### src/rtl/spi_flash_rd_seq_if.sv
// Signal bundle for spi_flash_rd_seq: read request/status, SPI flash pins and
// the 1-bit FIFO write port. The sequencer uses the slave modport.
interface spi_flash_rd_seq_if #(
  parameter int LEN_W = 16
);
  logic             start;
  logic [23:0]      addr;
  logic [LEN_W-1:0] len;
  logic             busy;
  logic             done;
  logic             overflow;
  logic             cs_n;
  logic             sck;
  logic             mosi;
  logic             miso;
  logic             fifo_wr_en;
  logic             fifo_wr_data;
  logic             fifo_full;
  logic             fifo_almost_full;

  modport slave (
    input  start, addr, len, miso, fifo_full, fifo_almost_full,
    output busy, done, overflow, cs_n, sck, mosi, fifo_wr_en, fifo_wr_data
  );

  modport master (
    output start, addr, len, miso, fifo_full, fifo_almost_full,
    input  busy, done, overflow, cs_n, sck, mosi, fifo_wr_en, fifo_wr_data
  );
endinterface

### src/rtl/spi_flash_rd_seq.sv
// SPI flash (mode 0) read sequencer: command, 24-bit address, optional dummy
// cycles, then len bytes streamed MSB-first into a 1-bit FIFO write port.
// Define FAST_READ_EN for command 0x0B with DUMMY_CYC dummy clocks; otherwise 0x03.
module spi_flash_rd_seq #(
  parameter int HALF      = 2,
  parameter int LEN_W     = 16,
  parameter int DUMMY_CYC = 8
) (
  input logic               wr_clk,
  input logic               rst_n,
  spi_flash_rd_seq_if.slave bus
);

`ifdef FAST_READ_EN
  localparam logic [7:0] RD_CMD  = 8'h0B;
  localparam int         N_DUMMY = DUMMY_CYC;
`else
  localparam logic [7:0] RD_CMD  = 8'h03;
  localparam int         N_DUMMY = 0;
`endif

  localparam int DIV_W = (HALF > 1) ? $clog2(HALF) : 1;

  localparam logic [3:0] S_IDLE     = 4'd0;
  localparam logic [3:0] S_CS_SETUP = 4'd1;
  localparam logic [3:0] S_CMD      = 4'd2;
  localparam logic [3:0] S_ADDR     = 4'd3;
  localparam logic [3:0] S_DUMMY    = 4'd4;
  localparam logic [3:0] S_DATA     = 4'd5;
  localparam logic [3:0] S_PAUSE    = 4'd6;
  localparam logic [3:0] S_CS_HOLD  = 4'd7;
  localparam logic [3:0] S_DONE     = 4'd8;

  logic [3:0]       r_state;
  logic [DIV_W-1:0] r_div_cnt;
  logic [7:0]       r_bit_cnt;
  logic [LEN_W-1:0] r_byte_cnt;
  logic [31:0]      r_shift;
  logic             r_sck;
  logic             r_cs_n;
  logic             r_mosi;
  logic             r_busy;
  logic             r_done;
  logic             r_overflow;
  logic             r_wr_en;
  logic             r_wr_data;

  logic w_sck_phase;
  logic w_timed;
  logic w_div_wrap;
  logic w_rise;
  logic w_fall;

  assign w_sck_phase = (r_state == S_CMD) || (r_state == S_ADDR) ||
                       (r_state == S_DUMMY) || (r_state == S_DATA);
  // CS setup/hold reuse the half-period divider as their delay timer.
  assign w_timed     = w_sck_phase || (r_state == S_CS_SETUP) || (r_state == S_CS_HOLD);
  assign w_div_wrap  = (r_div_cnt == DIV_W'(HALF - 1));
  assign w_rise      = w_sck_phase && w_div_wrap && !r_sck;
  assign w_fall      = w_sck_phase && w_div_wrap && r_sck;

  // NOTE: all state below is updated with non-blocking assignments so every
  // register sees pre-edge values, independent of statement order.
  always_ff @(posedge wr_clk or negedge rst_n) begin
    if (!rst_n) begin
      r_state    <= S_IDLE;
      r_div_cnt  <= '0;
      r_bit_cnt  <= '0;
      r_byte_cnt <= '0;
      r_shift    <= '0;
      r_sck      <= 1'b0;
      r_cs_n     <= 1'b1;
      r_mosi     <= 1'b0;
      r_busy     <= 1'b0;
      r_done     <= 1'b0;
      r_overflow <= 1'b0;
      r_wr_en    <= 1'b0;
      r_wr_data  <= 1'b0;
    end else begin
      r_wr_en <= 1'b0;
      r_done  <= 1'b0;

      // The FIFO drops a push while full; remember that it happened.
      if (r_wr_en && bus.fifo_full) r_overflow <= 1'b1;

      if (w_timed) r_div_cnt <= w_div_wrap ? '0 : r_div_cnt + DIV_W'(1);
      else         r_div_cnt <= '0;

      if (w_sck_phase && w_div_wrap) r_sck <= ~r_sck;

      case (r_state)
        S_IDLE: begin
          if (bus.start) begin
            r_overflow <= 1'b0;
            r_busy     <= 1'b1;
            r_shift    <= {RD_CMD, bus.addr};
            r_byte_cnt <= bus.len;
            r_bit_cnt  <= '0;
            if (bus.len == '0) begin
              r_state <= S_DONE;
            end else begin
              r_state <= S_CS_SETUP;
              r_cs_n  <= 1'b0;
              r_mosi  <= RD_CMD[7];
            end
          end
        end

        S_CS_SETUP: if (w_div_wrap) r_state <= S_CMD;

        S_CMD: begin
          if (w_fall) begin
            r_shift <= {r_shift[30:0], 1'b0};
            r_mosi  <= r_shift[30];
            if (r_bit_cnt == 8'd7) begin
              r_bit_cnt <= '0;
              r_state   <= S_ADDR;
            end else begin
              r_bit_cnt <= r_bit_cnt + 8'd1;
            end
          end
        end

        S_ADDR: begin
          if (w_fall) begin
            // After the last address bit the shifter is empty, so mosi drops to 0.
            r_shift <= {r_shift[30:0], 1'b0};
            r_mosi  <= r_shift[30];
            if (r_bit_cnt == 8'd23) begin
              r_bit_cnt <= '0;
              r_state   <= (N_DUMMY != 0) ? S_DUMMY : S_DATA;
            end else begin
              r_bit_cnt <= r_bit_cnt + 8'd1;
            end
          end
        end

        S_DUMMY: begin
          if (w_fall) begin
            if (r_bit_cnt == 8'(N_DUMMY - 1)) begin
              r_bit_cnt <= '0;
              r_state   <= S_DATA;
            end else begin
              r_bit_cnt <= r_bit_cnt + 8'd1;
            end
          end
        end

        S_DATA: begin
          if (w_rise) begin
            r_wr_en   <= 1'b1;
            r_wr_data <= bus.miso;
          end
          if (w_fall) begin
            if (r_bit_cnt == 8'd7) begin
              r_bit_cnt  <= '0;
              r_byte_cnt <= r_byte_cnt - LEN_W'(1);
              if (r_byte_cnt == LEN_W'(1)) r_state <= S_CS_HOLD;
              else if (bus.fifo_almost_full) r_state <= S_PAUSE;
            end else begin
              r_bit_cnt <= r_bit_cnt + 8'd1;
            end
          end
        end

        S_PAUSE: if (!bus.fifo_almost_full) r_state <= S_DATA;

        S_CS_HOLD: begin
          if (w_div_wrap) begin
            r_cs_n  <= 1'b1;
            r_state <= S_DONE;
          end
        end

        S_DONE: begin
          r_done  <= 1'b1;
          r_busy  <= 1'b0;
          r_state <= S_IDLE;
        end

        default: r_state <= S_IDLE;
      endcase
    end
  end

  assign bus.busy         = r_busy;
  assign bus.done         = r_done;
  assign bus.overflow     = r_overflow;
  assign bus.cs_n         = r_cs_n;
  assign bus.sck          = r_sck;
  assign bus.mosi         = r_mosi;
  assign bus.fifo_wr_en   = r_wr_en;
  assign bus.fifo_wr_data = r_wr_data;

endmodule

### src/flat_wrapper.sv
// flat-port wrapper written by rule: the top's interface ports become plain ports
module spi_flash_rd_seq_flat 
#(
  parameter int HALF      = 2,
  parameter int LEN_W     = 16,
  parameter int DUMMY_CYC = 8
)
  (wr_clk, rst_n, bus_start, bus_addr, bus_len, bus_miso, bus_fifo_full, bus_fifo_almost_full, bus_busy, bus_done, bus_overflow, bus_cs_n, bus_sck, bus_mosi, bus_fifo_wr_en, bus_fifo_wr_data);
  spi_flash_rd_seq_if #(.LEN_W(LEN_W)) bus_i ();
  input logic wr_clk;
  input logic rst_n;
  input wire logic [$bits(bus_i.start)-1:0] bus_start;
  input wire logic [$bits(bus_i.addr)-1:0] bus_addr;
  input wire logic [$bits(bus_i.len)-1:0] bus_len;
  input wire logic [$bits(bus_i.miso)-1:0] bus_miso;
  input wire logic [$bits(bus_i.fifo_full)-1:0] bus_fifo_full;
  input wire logic [$bits(bus_i.fifo_almost_full)-1:0] bus_fifo_almost_full;
  output wire logic [$bits(bus_i.busy)-1:0] bus_busy;
  output wire logic [$bits(bus_i.done)-1:0] bus_done;
  output wire logic [$bits(bus_i.overflow)-1:0] bus_overflow;
  output wire logic [$bits(bus_i.cs_n)-1:0] bus_cs_n;
  output wire logic [$bits(bus_i.sck)-1:0] bus_sck;
  output wire logic [$bits(bus_i.mosi)-1:0] bus_mosi;
  output wire logic [$bits(bus_i.fifo_wr_en)-1:0] bus_fifo_wr_en;
  output wire logic [$bits(bus_i.fifo_wr_data)-1:0] bus_fifo_wr_data;
  assign bus_i.start = bus_start;
  assign bus_i.addr = bus_addr;
  assign bus_i.len = bus_len;
  assign bus_i.miso = bus_miso;
  assign bus_i.fifo_full = bus_fifo_full;
  assign bus_i.fifo_almost_full = bus_fifo_almost_full;
  assign bus_busy = bus_i.busy;
  assign bus_done = bus_i.done;
  assign bus_overflow = bus_i.overflow;
  assign bus_cs_n = bus_i.cs_n;
  assign bus_sck = bus_i.sck;
  assign bus_mosi = bus_i.mosi;
  assign bus_fifo_wr_en = bus_i.fifo_wr_en;
  assign bus_fifo_wr_data = bus_i.fifo_wr_data;
  spi_flash_rd_seq #(.HALF(HALF), .LEN_W(LEN_W), .DUMMY_CYC(DUMMY_CYC)) u_core (.wr_clk(wr_clk), .rst_n(rst_n), .bus(bus_i));
endmodule
### config.mk
export PLATFORM = ihp-sg13g2
export DESIGN_NAME = spi_flash_rd_seq_flat
export DESIGN_NICKNAME = d
export VERILOG_FILES = /design/src/rtl/spi_flash_rd_seq_if.sv /design/src/rtl/spi_flash_rd_seq.sv /design/src/flat_wrapper.sv
export SDC_FILE = /design/constraint.sdc
export NUM_CORES = 1
export LEC_CHECK = 0
export BUFFER_PORTS_ARGS = -buffer_cell sg13g2_buf_4
export CORE_ASPECT_RATIO = 1.4
export CORE_MARGIN = 20
export CORE_UTILIZATION = 46
export DETAILED_ROUTE_END_ITERATION = 10
export PLACE_DENSITY = 0.67
export SLEW_MARGIN = 20
export SYNTH_ARGS = -nofsm -noshare
export SYNTH_HDL_FRONTEND = slang
export SYNTH_SLANG_ARGS = --single-unit
### constraint.sdc
create_clock -name wr_clk -period 1.93 [get_ports wr_clk]
set_input_delay 0.386 -clock wr_clk [delete_from_list [all_inputs] [get_ports wr_clk]]
set_output_delay 0.386 -clock wr_clk [all_outputs]
set_load 0.005 [all_outputs]
==> results.toml, run 1 <==
[synth]
yosys_register_bits = 68
yosysSeqAreaShare_pct = 49.1
yosys_most_used_dff = "dfrbpq_1"
synth_fp_nets = 489
syn_area_per_cell_um2 = 15.3
yosysWarnings = 1
syn-instance-count = 443
yosysUniqueCellTypes = 32
syn_area_um2 = 6780

[critical_path]
path_max_fanout = 8
crit_type = "register to register"
start_kind = "register"
critPathCapture = "u_core.r_byte_cnt[6]"
required_ns = 2.09
arrival_ns = 1.77
cp-startpoint = "u_core.r_state[2]"
r2r-start = "u_core.r_state[2]"
rrSetupSlack_ns = 0.32
rr_worst_depth = 7
end_kind = "register"
r2r_end = "u_core.r_byte_cnt[6]"

[clocking]
numClockSinks = 68
cts_hold_buf = 0
htreeDepth = 4
ctsResizeCount = 0
cts_tree = "built"
cts-root-buf = "buf_8"
cts_setup_buffers = 0
numCtsBuffers = 17
clk_latency_ns = 0.29
path_clk_slew_ns = 0.03
ctsLongestPathBuffers = 2

[timing]
drv_fanout = 1
max_slew_margin_pct = 87.2
max_freq_mhz = 623
worstMarginPinSlew_ns = 0.322
fin_crit_sh_pct = 83.2
setup_viol = 0
finalHoldViolCount = 0
period_minus_slack_ns = 1.61
timing.final.ws_setup_ns = 0.324
tns_ns = 0
clock_skew_ns = 0.00453
rsz0062_at_grt = "no"
maxSlewViolCount = 0

[pwr]
leakagePower_uw = 0.421
powerDensity_nw_per_um2 = 772
switching_power_uw = 1800
swShare_pct = 27.4
power.share.clock_pct = 26.8
p_seq_share_pct = 46.1
comb_power_share_pct = 27.1
intPower_uw = 4760
ir_drop_v = 0.00989

[die]
core_um2 = 14300
die_h_um = 184
taps = 0
io_pins = 54
initial_core_util_pct = 47.4
fp-row-count = 37
die_area_um2 = 26200
dieWidth_um = 143

[grt]
track_usage_pct = 7.45
grt_overflow = 0
grt_max_degree = 17
grt_pass1_vias = 3514
antenna_found_initial = 0
grt_pass1_wl_um = 21900

[hold_path]
hold_class = "input pin to register"

[route]
drtPass1Iterations = 4
via_per_inst = 6.23
dr_total_vias = 3469
drt_iter0_markers = 165
metal4_length_um = 579
drc = 0
drt-wirelength-per-cell_um = 24.3
antenna_left = 0
wl_um = 13500
wl_metal3_um = 5460
wl_metal2_um = 7500

[finish]
n_fill_cell = 759
multiInputGateArea_um2 = 2990
drive_above_1_share_pct = 14.4
diodes = 0
layout.area.seq_um2 = 3330
area_growth_pct = 25.5
layoutNonFillerInstCount = 557
fin_nets = 593

[placed_design]
place_inst = 528
gp_congestion = 0.497
place_ws_ns = 0.350
io_buffers = 53
post-dp-hpwl_um = 10300

[outcome]
violations = "fanout limit"
status = "finished, violations left"

[job]
maxCapViolations = 0
==> power by group through the flow <==
stage	logic, uW	registers, uW	clock network, uW
floorplan	1320	2940	0
global placement	1700	3030	0
detailed placement	1750	3040	0
CTS	1780	3030	1790
global route	2000	3080	1850
finish	1780	3030	1760
==> worst min path at each step <==
stage          cells past startpoint               start  slack [ns]            endpoint
6_report                           3         bus_addr[0]        0.26   u_core.r_shift[0]
5_1_grt                            3         bus_addr[0]        0.25   u_core.r_shift[0]
4_1_cts                            3         bus_addr[0]        0.25   u_core.r_shift[0]
3_5_place_dp                       2     u_core.bus.busy        0.28     u_core.bus.busy
3_3_place_gp                       2  u_core.r_shift[28]        0.27  u_core.r_shift[29]
2_1_floorplan                      2  u_core.r_shift[25]        0.27  u_core.r_shift[26]
==> cells by family after synthesis <==
kind of cell	share of synthesized area, %
buf+inv	6.72
mux	1.07
xor+xnor	0.642
simple gates	21.2
flops	49.1
compound gates	21.2
==> synth_stat cells (10+ instances only) <==
cell type	n	area, um2
a21oi_1	72	653
a22oi_1	14	152
and2_1	30	272
buf_1	10	72.6
buf_2	11	99.8
dfrbpq_1	68	3330
inv_1	24	131
nand2_1	15	109
nand3_1	18	163
nor2_1	47	341
nor2b_1	12	109
nor3_1	11	99.8
o21ai_1	61	553
==> per-layer routing <==
layer / vias up / GRT usage, % / share of wire, %
Metal1: 1817 / - / -
Metal2: 1547 / 19.9 / 55
Metal5: - / 0 / 0.022
Metal3: 103 / 10.8 / 40
Metal4: 2 / 0.176 / 4.3
==> layout by cell type, fill, tap and decap left out, types with 3 or more instances in the layout <==
master and n:
nor2_1 47, mux2_1 4, a22oi_1 14, buf_16 16
nor3_1 11, nand2_1 15, dfrbpq_1 68, nor2b_1 12
a21o_1 3, nand3_1 18, inv_1 36, buf_2 4
a21oi_1 72, and3_1 3, nor4_1 8, o21ai_1 61
and4_1 3, or2_1 3, buf_4 53, nand2b_1 5
buf_1 56, and2_1 30
==> metrics by stage <==
stage | instance area (um2) | util [%] | total power (uW) | hold WS [ns]
after global placement | 7690 | 53.8 | 4730 | 0.275
after global routing | 8500 | 59.5 | 6930 | 0.248
final | 8500 | 59.5 | 6560 | 0.264
after floorplan | 6780 | - | 4260 | 0.267
after CTS | 8500 | 59.5 | 6600 | 0.253
after detailed placement | 7690 | 53.8 | 4800 | 0.283
==> final cells by class <==
class / instances / share of cell area (%)
Inverter: 24 / 1.54
Multi-Input combinational cell: 322 / 35.2
Clock buffer: 17 / 8.81
Timing Repair Buffer: 114 / 14.5
Sequential cell: 68 / 39.2
Clock inverter: 12 / 0.768
==> critical path, stage by stage (launching register included) <==
cell,delay [ns]
dfrbpq_1,0.26
nor2b_1,0.24
and2_1,0.23
and4_1,0.23
a21o_1,0.18
buf_2,0.17
buf_1,0.10
a22oi_1,0.07
==> state kept, by name, indices dropped and copies added (netlist names) <==
name                     count
u_core.bus.cs_n              1
u_core.bus.busy              1
u_core.bus.done              1
u_core.r_bit_cnt             8
u_core.bus.mosi              1
u_core.r_shift              31
u_core.bus.sck               1
u_core.r_byte_cnt           16
u_core.bus.fifo_wr_en        1
u_core.r_div_cnt             1
u_core.bus.overflow          1
u_core.bus.fifo_wr_data      1
u_core.r_state               4
(Power assumes the default switching activity.)
==> run 2: changes to the inputs <==
Settings changed: ABC_AREA set to 1.
Clock period 1.93 ns to 1.51 ns, I/O delays scaled along.
==> run 2 against run 1 <==
  * The run still ends with fanout limit unresolved
  * Sequential cell count did not move
  * Routed wire length fell by 5.6%
  * Core utilization rose by 0.076 points
  * Worst hold slack got worse by 0.070 ns
  * Power rose by 31%
  * Non-clock buffer count fell by 14
  * Count of clock-buffer cells in the layout did not move
  * Sequential power rose by 27%
  * Final cell count rose by 6.6%
  * Sequential share of layout area fell by 0.23 points
  * Setup slack got worse by 0.21 ns
  * Largest cell class unchanged
  * Largest power group unchanged
  * Highest routed layer is now Metal4
==> results.toml, run 2 <==
[finish]
reg_top3 = "u_core.r_shift (31), u_core.r_byte_cnt (16), u_core.r_bit_cnt (8)"
fin_nets = 630
diodes = 0
drive_above_1_share_pct = 17.0
area_growth_pct = 25.3
mostFrequentLayoutCells = "nand2_1, o21ai_1, dfrbpq_1, nor2_1, buf_4"
n_fill_cell = 782
final_common_cell = "nand2_1"
largest-register = "u_core.r_shift"
fin_util_pct = 59.5
largest_reg_flops = 31

[die]
core_um2 = 14400
die_area_um2 = 26300
die_h_um = 184
dieWidth_um = 143
io_pins = 54
taps = 0
initial_core_util_pct = 47.5
fp-row-count = 37

[critical_path]
cpLargestDelayFamily = "simple AND/OR/NAND/NOR gates"
path_buf_inv = 4
slowest_delay_ns = 0.22
crit_path_top_delay_cell = "dfrbpq_1"
end_kind = "register"
arrival_ns = 1.56
required_ns = 1.68
cp_cell_sequence = "inv_2, nor2_2, nand2_1, nand2_2, nand3_1, nand2_1, nand2_1, buf_4, buf_1, buf_1, o21ai_1"
path_max_fanout = 8
cpMostUsedCell = "nand2_1"
start_kind = "register"
crit_type = "register to register"

[clocking]
cts_hold_buf = 0
numCtsBuffers = 17
numClockSinks = 68
cts_tree = "built"
cts_setup_buffers = 0
clk_latency_ns = 0.30
ctsResizeCount = 0
cts-root-buf = "buf_8"
path_clk_slew_ns = 0.03
htreeDepth = 4
ctsLongestPathBuffers = 2

[pwr]
powerDensity_nw_per_um2 = 1000
total_power_uw = 8570
leakagePower_uw = 0.424
ir_drop_v = 0.0244

[timing]
rsz0062_at_grt = "no"
maxSlewViolCount = 0
max_freq_mhz = 718
clock_skew_ns = 0.00820
worstMarginPinSlew_ns = 0.227
timing.final.ws_setup_ns = 0.117
drv_fanout = 1
period_minus_slack_ns = 1.39
fin_crit_sh_pct = 92.3
finalHoldViolCount = 0
tns_ns = 0
setup_viol = 0
max_slew_margin_pct = 90.9

[grt]
grt_pass1_vias = 3473
grt_pass1_wl_um = 20700
track_usage_pct = 7.05
grt_overflow = 0
grt_max_degree = 17
antenna_found_initial = 0

[route]
drt_iter0_markers = 158
wl_um = 12800
metal4_length_um = 521
drt-wirelength-per-cell_um = 21.5
dr_total_vias = 3412
via_per_inst = 5.74
wl_metal2_um = 6970
drc = 0
wl_metal3_um = 5290
drtPass1Iterations = 4
antenna_left = 0

[synth]
synth_area_leaders = "dfrbpq_1, o21ai_1, nand2_1, nor2_1, nand2b_1"
synth.most_common_cell = "nand2_1"
syn_area_per_cell_um2 = 14.0
yosysSeqAreaShare_pct = 48.8
yosysTopAreaCellShare_pct = 48.8
yosysUniqueCellTypes = 25
synth_fp_nets = 533
syn_area_um2 = 6830
syn-instance-count = 487
synth_top_area_cell = "dfrbpq_1"
yosysWarnings = 1
yosys_most_used_dff = "dfrbpq_1"
yosys_register_bits = 68
synth_commonest_cells = "nand2_1, o21ai_1, dfrbpq_1"

[outcome]
violations = "fanout limit"
status = "finished, violations left"

[placed_design]
gp_congestion = 0.527
io_buffers = 53
place_ws_ns = 0.113
post-dp-hpwl_um = 10100

[hold_path]
hold_class = "input pin to register"

[job]
maxCapViolations = 0
## run 2: layout make-up
type	count	area (um2)	share of cell area, %
multi-input cells	351	3000	35.0
flip-flops and latches	68	3330	38.9
inverters	46	263	3.08
clock buffers	17	749	8.76
repair buffers	100	1150	13.4
clock inverters	12	65.3	0.764
## run 2: layer usage
layer	part of all wire [%]	track usage [%]	vias to the layer above
Metal1	-	-	1836
Metal2	55	18.1	1485
Metal3	41	10.6	91
Metal4	4.1	0.297	0
Metal5	0	0	-
## run 2: kinds of logic after synthesis
kind of cell	share of synthesized area [%]
mux	0.532
flops	48.8
xor+xnor	0.425
compound gates	14.4
buf+inv	7.28
simple gates	28.6
## run 2: report_power, final
part / internal [uW] / switching (uW)
Combinational: 1000 / 1460
Clock: 1610 / 657
Sequential: 3540 / 305
Total: 6150 / 2420
## run 2: tightest hold or removal path, delay by kind of cell
kind	cells	cell delay, ns
buf+inv	1	0.06
compound gates	2	0.09
## run 2: metrics by stage
stage          area (um2)  cells  hold slack, ns
2_1_floorplan        6830    487           0.260
6_report             8550    594           0.194
4_1_cts              8540    592           0.184
5_1_grt              8550    594           0.179
3_3_place_gp         7730    563           0.275
3_5_place_dp         7730    563           0.279
## run 2: final timing paths
check | start | endpoint | cells after the start | slack, ns
min in group asynchronous | rst_n | u_core.r_byte_cnt[7] | 1 | 0.23
worst max register to register | u_core.r_state[2] | u_core.r_shift[5] | 11 | 0.12
worst max-delay path | u_core.r_state[2] | u_core.r_shift[5] | 11 | 0.12
worst min-delay path | bus_addr[0] | u_core.r_shift[0] | 3 | 0.19
max in group asynchronous | rst_n | u_core.bus.overflow | 3 | 0.83
worst min register to register | u_core.r_shift[15] | u_core.r_shift[15] | 2 | 0.28
==> run 3: changes to the inputs <==
Settings changed: CELL_PAD_IN_SITES_DETAIL_PLACEMENT set to 1, CELL_PAD_IN_SITES_GLOBAL_PLACEMENT set to 1, CORE_UTILIZATION 46 to 45, CTS_CLUSTER_DIAMETER set to 100, PLACE_DENSITY 0.67 to 0.83.
==> run 3 against run 2 <==
  * The flow still finishes with violations (fanout limit)
  * Core utilization down 0.36 points
  * Design area increased by 0.32%
  * Combinational power up 6%
  * Via count up 1.3%
  * Maximum frequency fell by 0.23%
  * Non-clock buffer count increased by 1
  * Largest power group unchanged
==> results.toml, run 3 (synthesized netlist as in run 2, its figures left out) <==
[outcome]
violations = "fanout limit"
status = "finished, violations left"

[timing]
max_slew_margin_pct = 89.0
maxSlewViolCount = 0
max_freq_mhz = 716
setup_viol = 0
worstMarginPinSlew_ns = 0.277
drv_fanout = 1
finalHoldViolCount = 0
fin_crit_sh_pct = 92.5
fin_hold_ws_ns = 0.203
period_minus_slack_ns = 1.40
clock_skew_ns = 0.0101
rsz0062_at_grt = "yes"

[die]
die_h_um = 186
fp-row-count = 37
dieWidth_um = 144
die_area_um2 = 26800
taps = 0
core_um2 = 14500
initial_core_util_pct = 47.1
io_pins = 54

[pwr]
ir_drop_v = 0.0150
powerDensity_nw_per_um2 = 1020
leakagePower_uw = 0.361

[critical_path]
arrival_ns = 1.58
r2r-start = "u_core.r_bit_cnt[0]"
r2r_end = "u_core.r_byte_cnt[7]"
rr_worst_depth = 10
start_kind = "register"
required_ns = 1.69
rrSetupSlack_ns = 0.11
end_kind = "register"
cp-startpoint = "u_core.r_bit_cnt[0]"
path_max_fanout = 8
crit_type = "register to register"

[route]
via_per_inst = 5.81
wl_metal2_um = 8630
drtPass1Iterations = 4
wl_metal3_um = 5660
dr_total_vias = 3457
drt-wirelength-per-cell_um = 24.5
metal4_length_um = 280
antenna_left = 0
wl_um = 14600
drt_iter0_markers = 143
drc = 0

[grt]
antenna_found_initial = 0
metal3_usage_pct = 10.6
grt_pass1_vias = 3665
grt_pass1_wl_um = 23700
grt_overflow = 0
gr-usage-metal2_pct = 22.4
grt_max_degree = 17
track_usage_pct = 7.88
grt_use_metal4_pct = 0.178
grt_busiest_layer = "Metal2"

[clocking]
cts_tree = "built"
cts_hold_buf = 0
numCtsBuffers = 17
cts-root-buf = "buf_8"
ctsLongestPathBuffers = 2
clk_latency_ns = 0.30
numClockSinks = 68
path_clk_slew_ns = 0.03
htreeDepth = 4

[finish]
reg_top3 = "u_core.r_shift (31), u_core.r_byte_cnt (16), u_core.r_bit_cnt (8)"
mostFrequentLayoutCells = "nand2_1, o21ai_1, dfrbpq_1, buf_4, nor2_1"
n_fill_cell = 1015
largest-register = "u_core.r_shift"
fin_nets = 631
area_growth_pct = 25.7
final_common_cell = "nand2_1"
fin_util_pct = 59.2
largest_reg_flops = 31
drive_above_1_share_pct = 17.6
diodes = 0

[hold_path]
min_path_cells = 3
min_to = "u_core.r_shift[0]"
hold_class = "input pin to register"
min_from = "bus_addr[0]"

[placed_design]
gp_congestion = 0.522
post-dp-hpwl_um = 11400
io_buffers = 53

[job]
maxCapViolations = 0
-- run 3: cell types whose count changed in the layout (fill, tap and decap cells not counted), sizes merged --
cell,before,now
buf,117,118
-- run 3: layout make-up --
class	count	area, um2	area share [%]
sequential	68	3330	38.8
timing repair buffer	101	1170	13.6
clock buffer	17	749	8.73
inverter	46	263	3.07
multi-input combinational	351	3000	35.0
clock inverter	12	65.3	0.761
-- run 3: worst max-delay path by stage --
stage	endpoint	slack, ns	cells past startpoint
after floorplan	u_core.r_byte_cnt[4]	0.38	10
after global placement	u_core.r_shift[23]	0.14	8
after detailed placement	u_core.r_shift[20]	0.1	8
after CTS	u_core.r_shift[23]	0.09	8
after global routing	u_core.r_byte_cnt[5]	-0.008	10
final	u_core.r_byte_cnt[7]	0.11	10
-- run 3: report_power, final --
group | switching [uW] | internal (uW)
clock | 645 | 1610
sequential | 319 | 3540
combinational | 1580 | 1030
total | 2550 | 6170
-- run 3: layer usage --
metal,vias to the layer above,share of wire (%)
Metal1,1841,-
Metal2,1572,59
Metal3,44,39
Metal4,0,1.9
Metal5,-,0
-- run 3: what timing repair did --
item,CTS,global route
setup buffers,0,1
resized for setup,0,3
endpoints found under the setup margin,0,5
-- run 3: stage by stage --
stage	area, um2	total power, uW	setup WS [ns]	instances	setup TNS [ns]
floorplan	6830	5600	0.382	487	0
global placement	7750	6270	0.144	565	0
detailed placement	7750	6410	0.0959	565	0
CTS	8570	8740	0.0864	594	0
global route	8580	9230	-0.00783	595	-0.00783
finish	8580	8720	0.113	595	0
-- run 3: critical path: stages, from the launching register on --
cell and delay [ns]:
dfrbpq_1 0.22, nand3_1 0.16, buf_1 0.11, nor2_1 0.07, nand2_1 0.11, o21ai_1 0.14
nand2_2 0.15, inv_4 0.07, buf_2 0.13, nand2_1 0.09, nand2_1 0.05
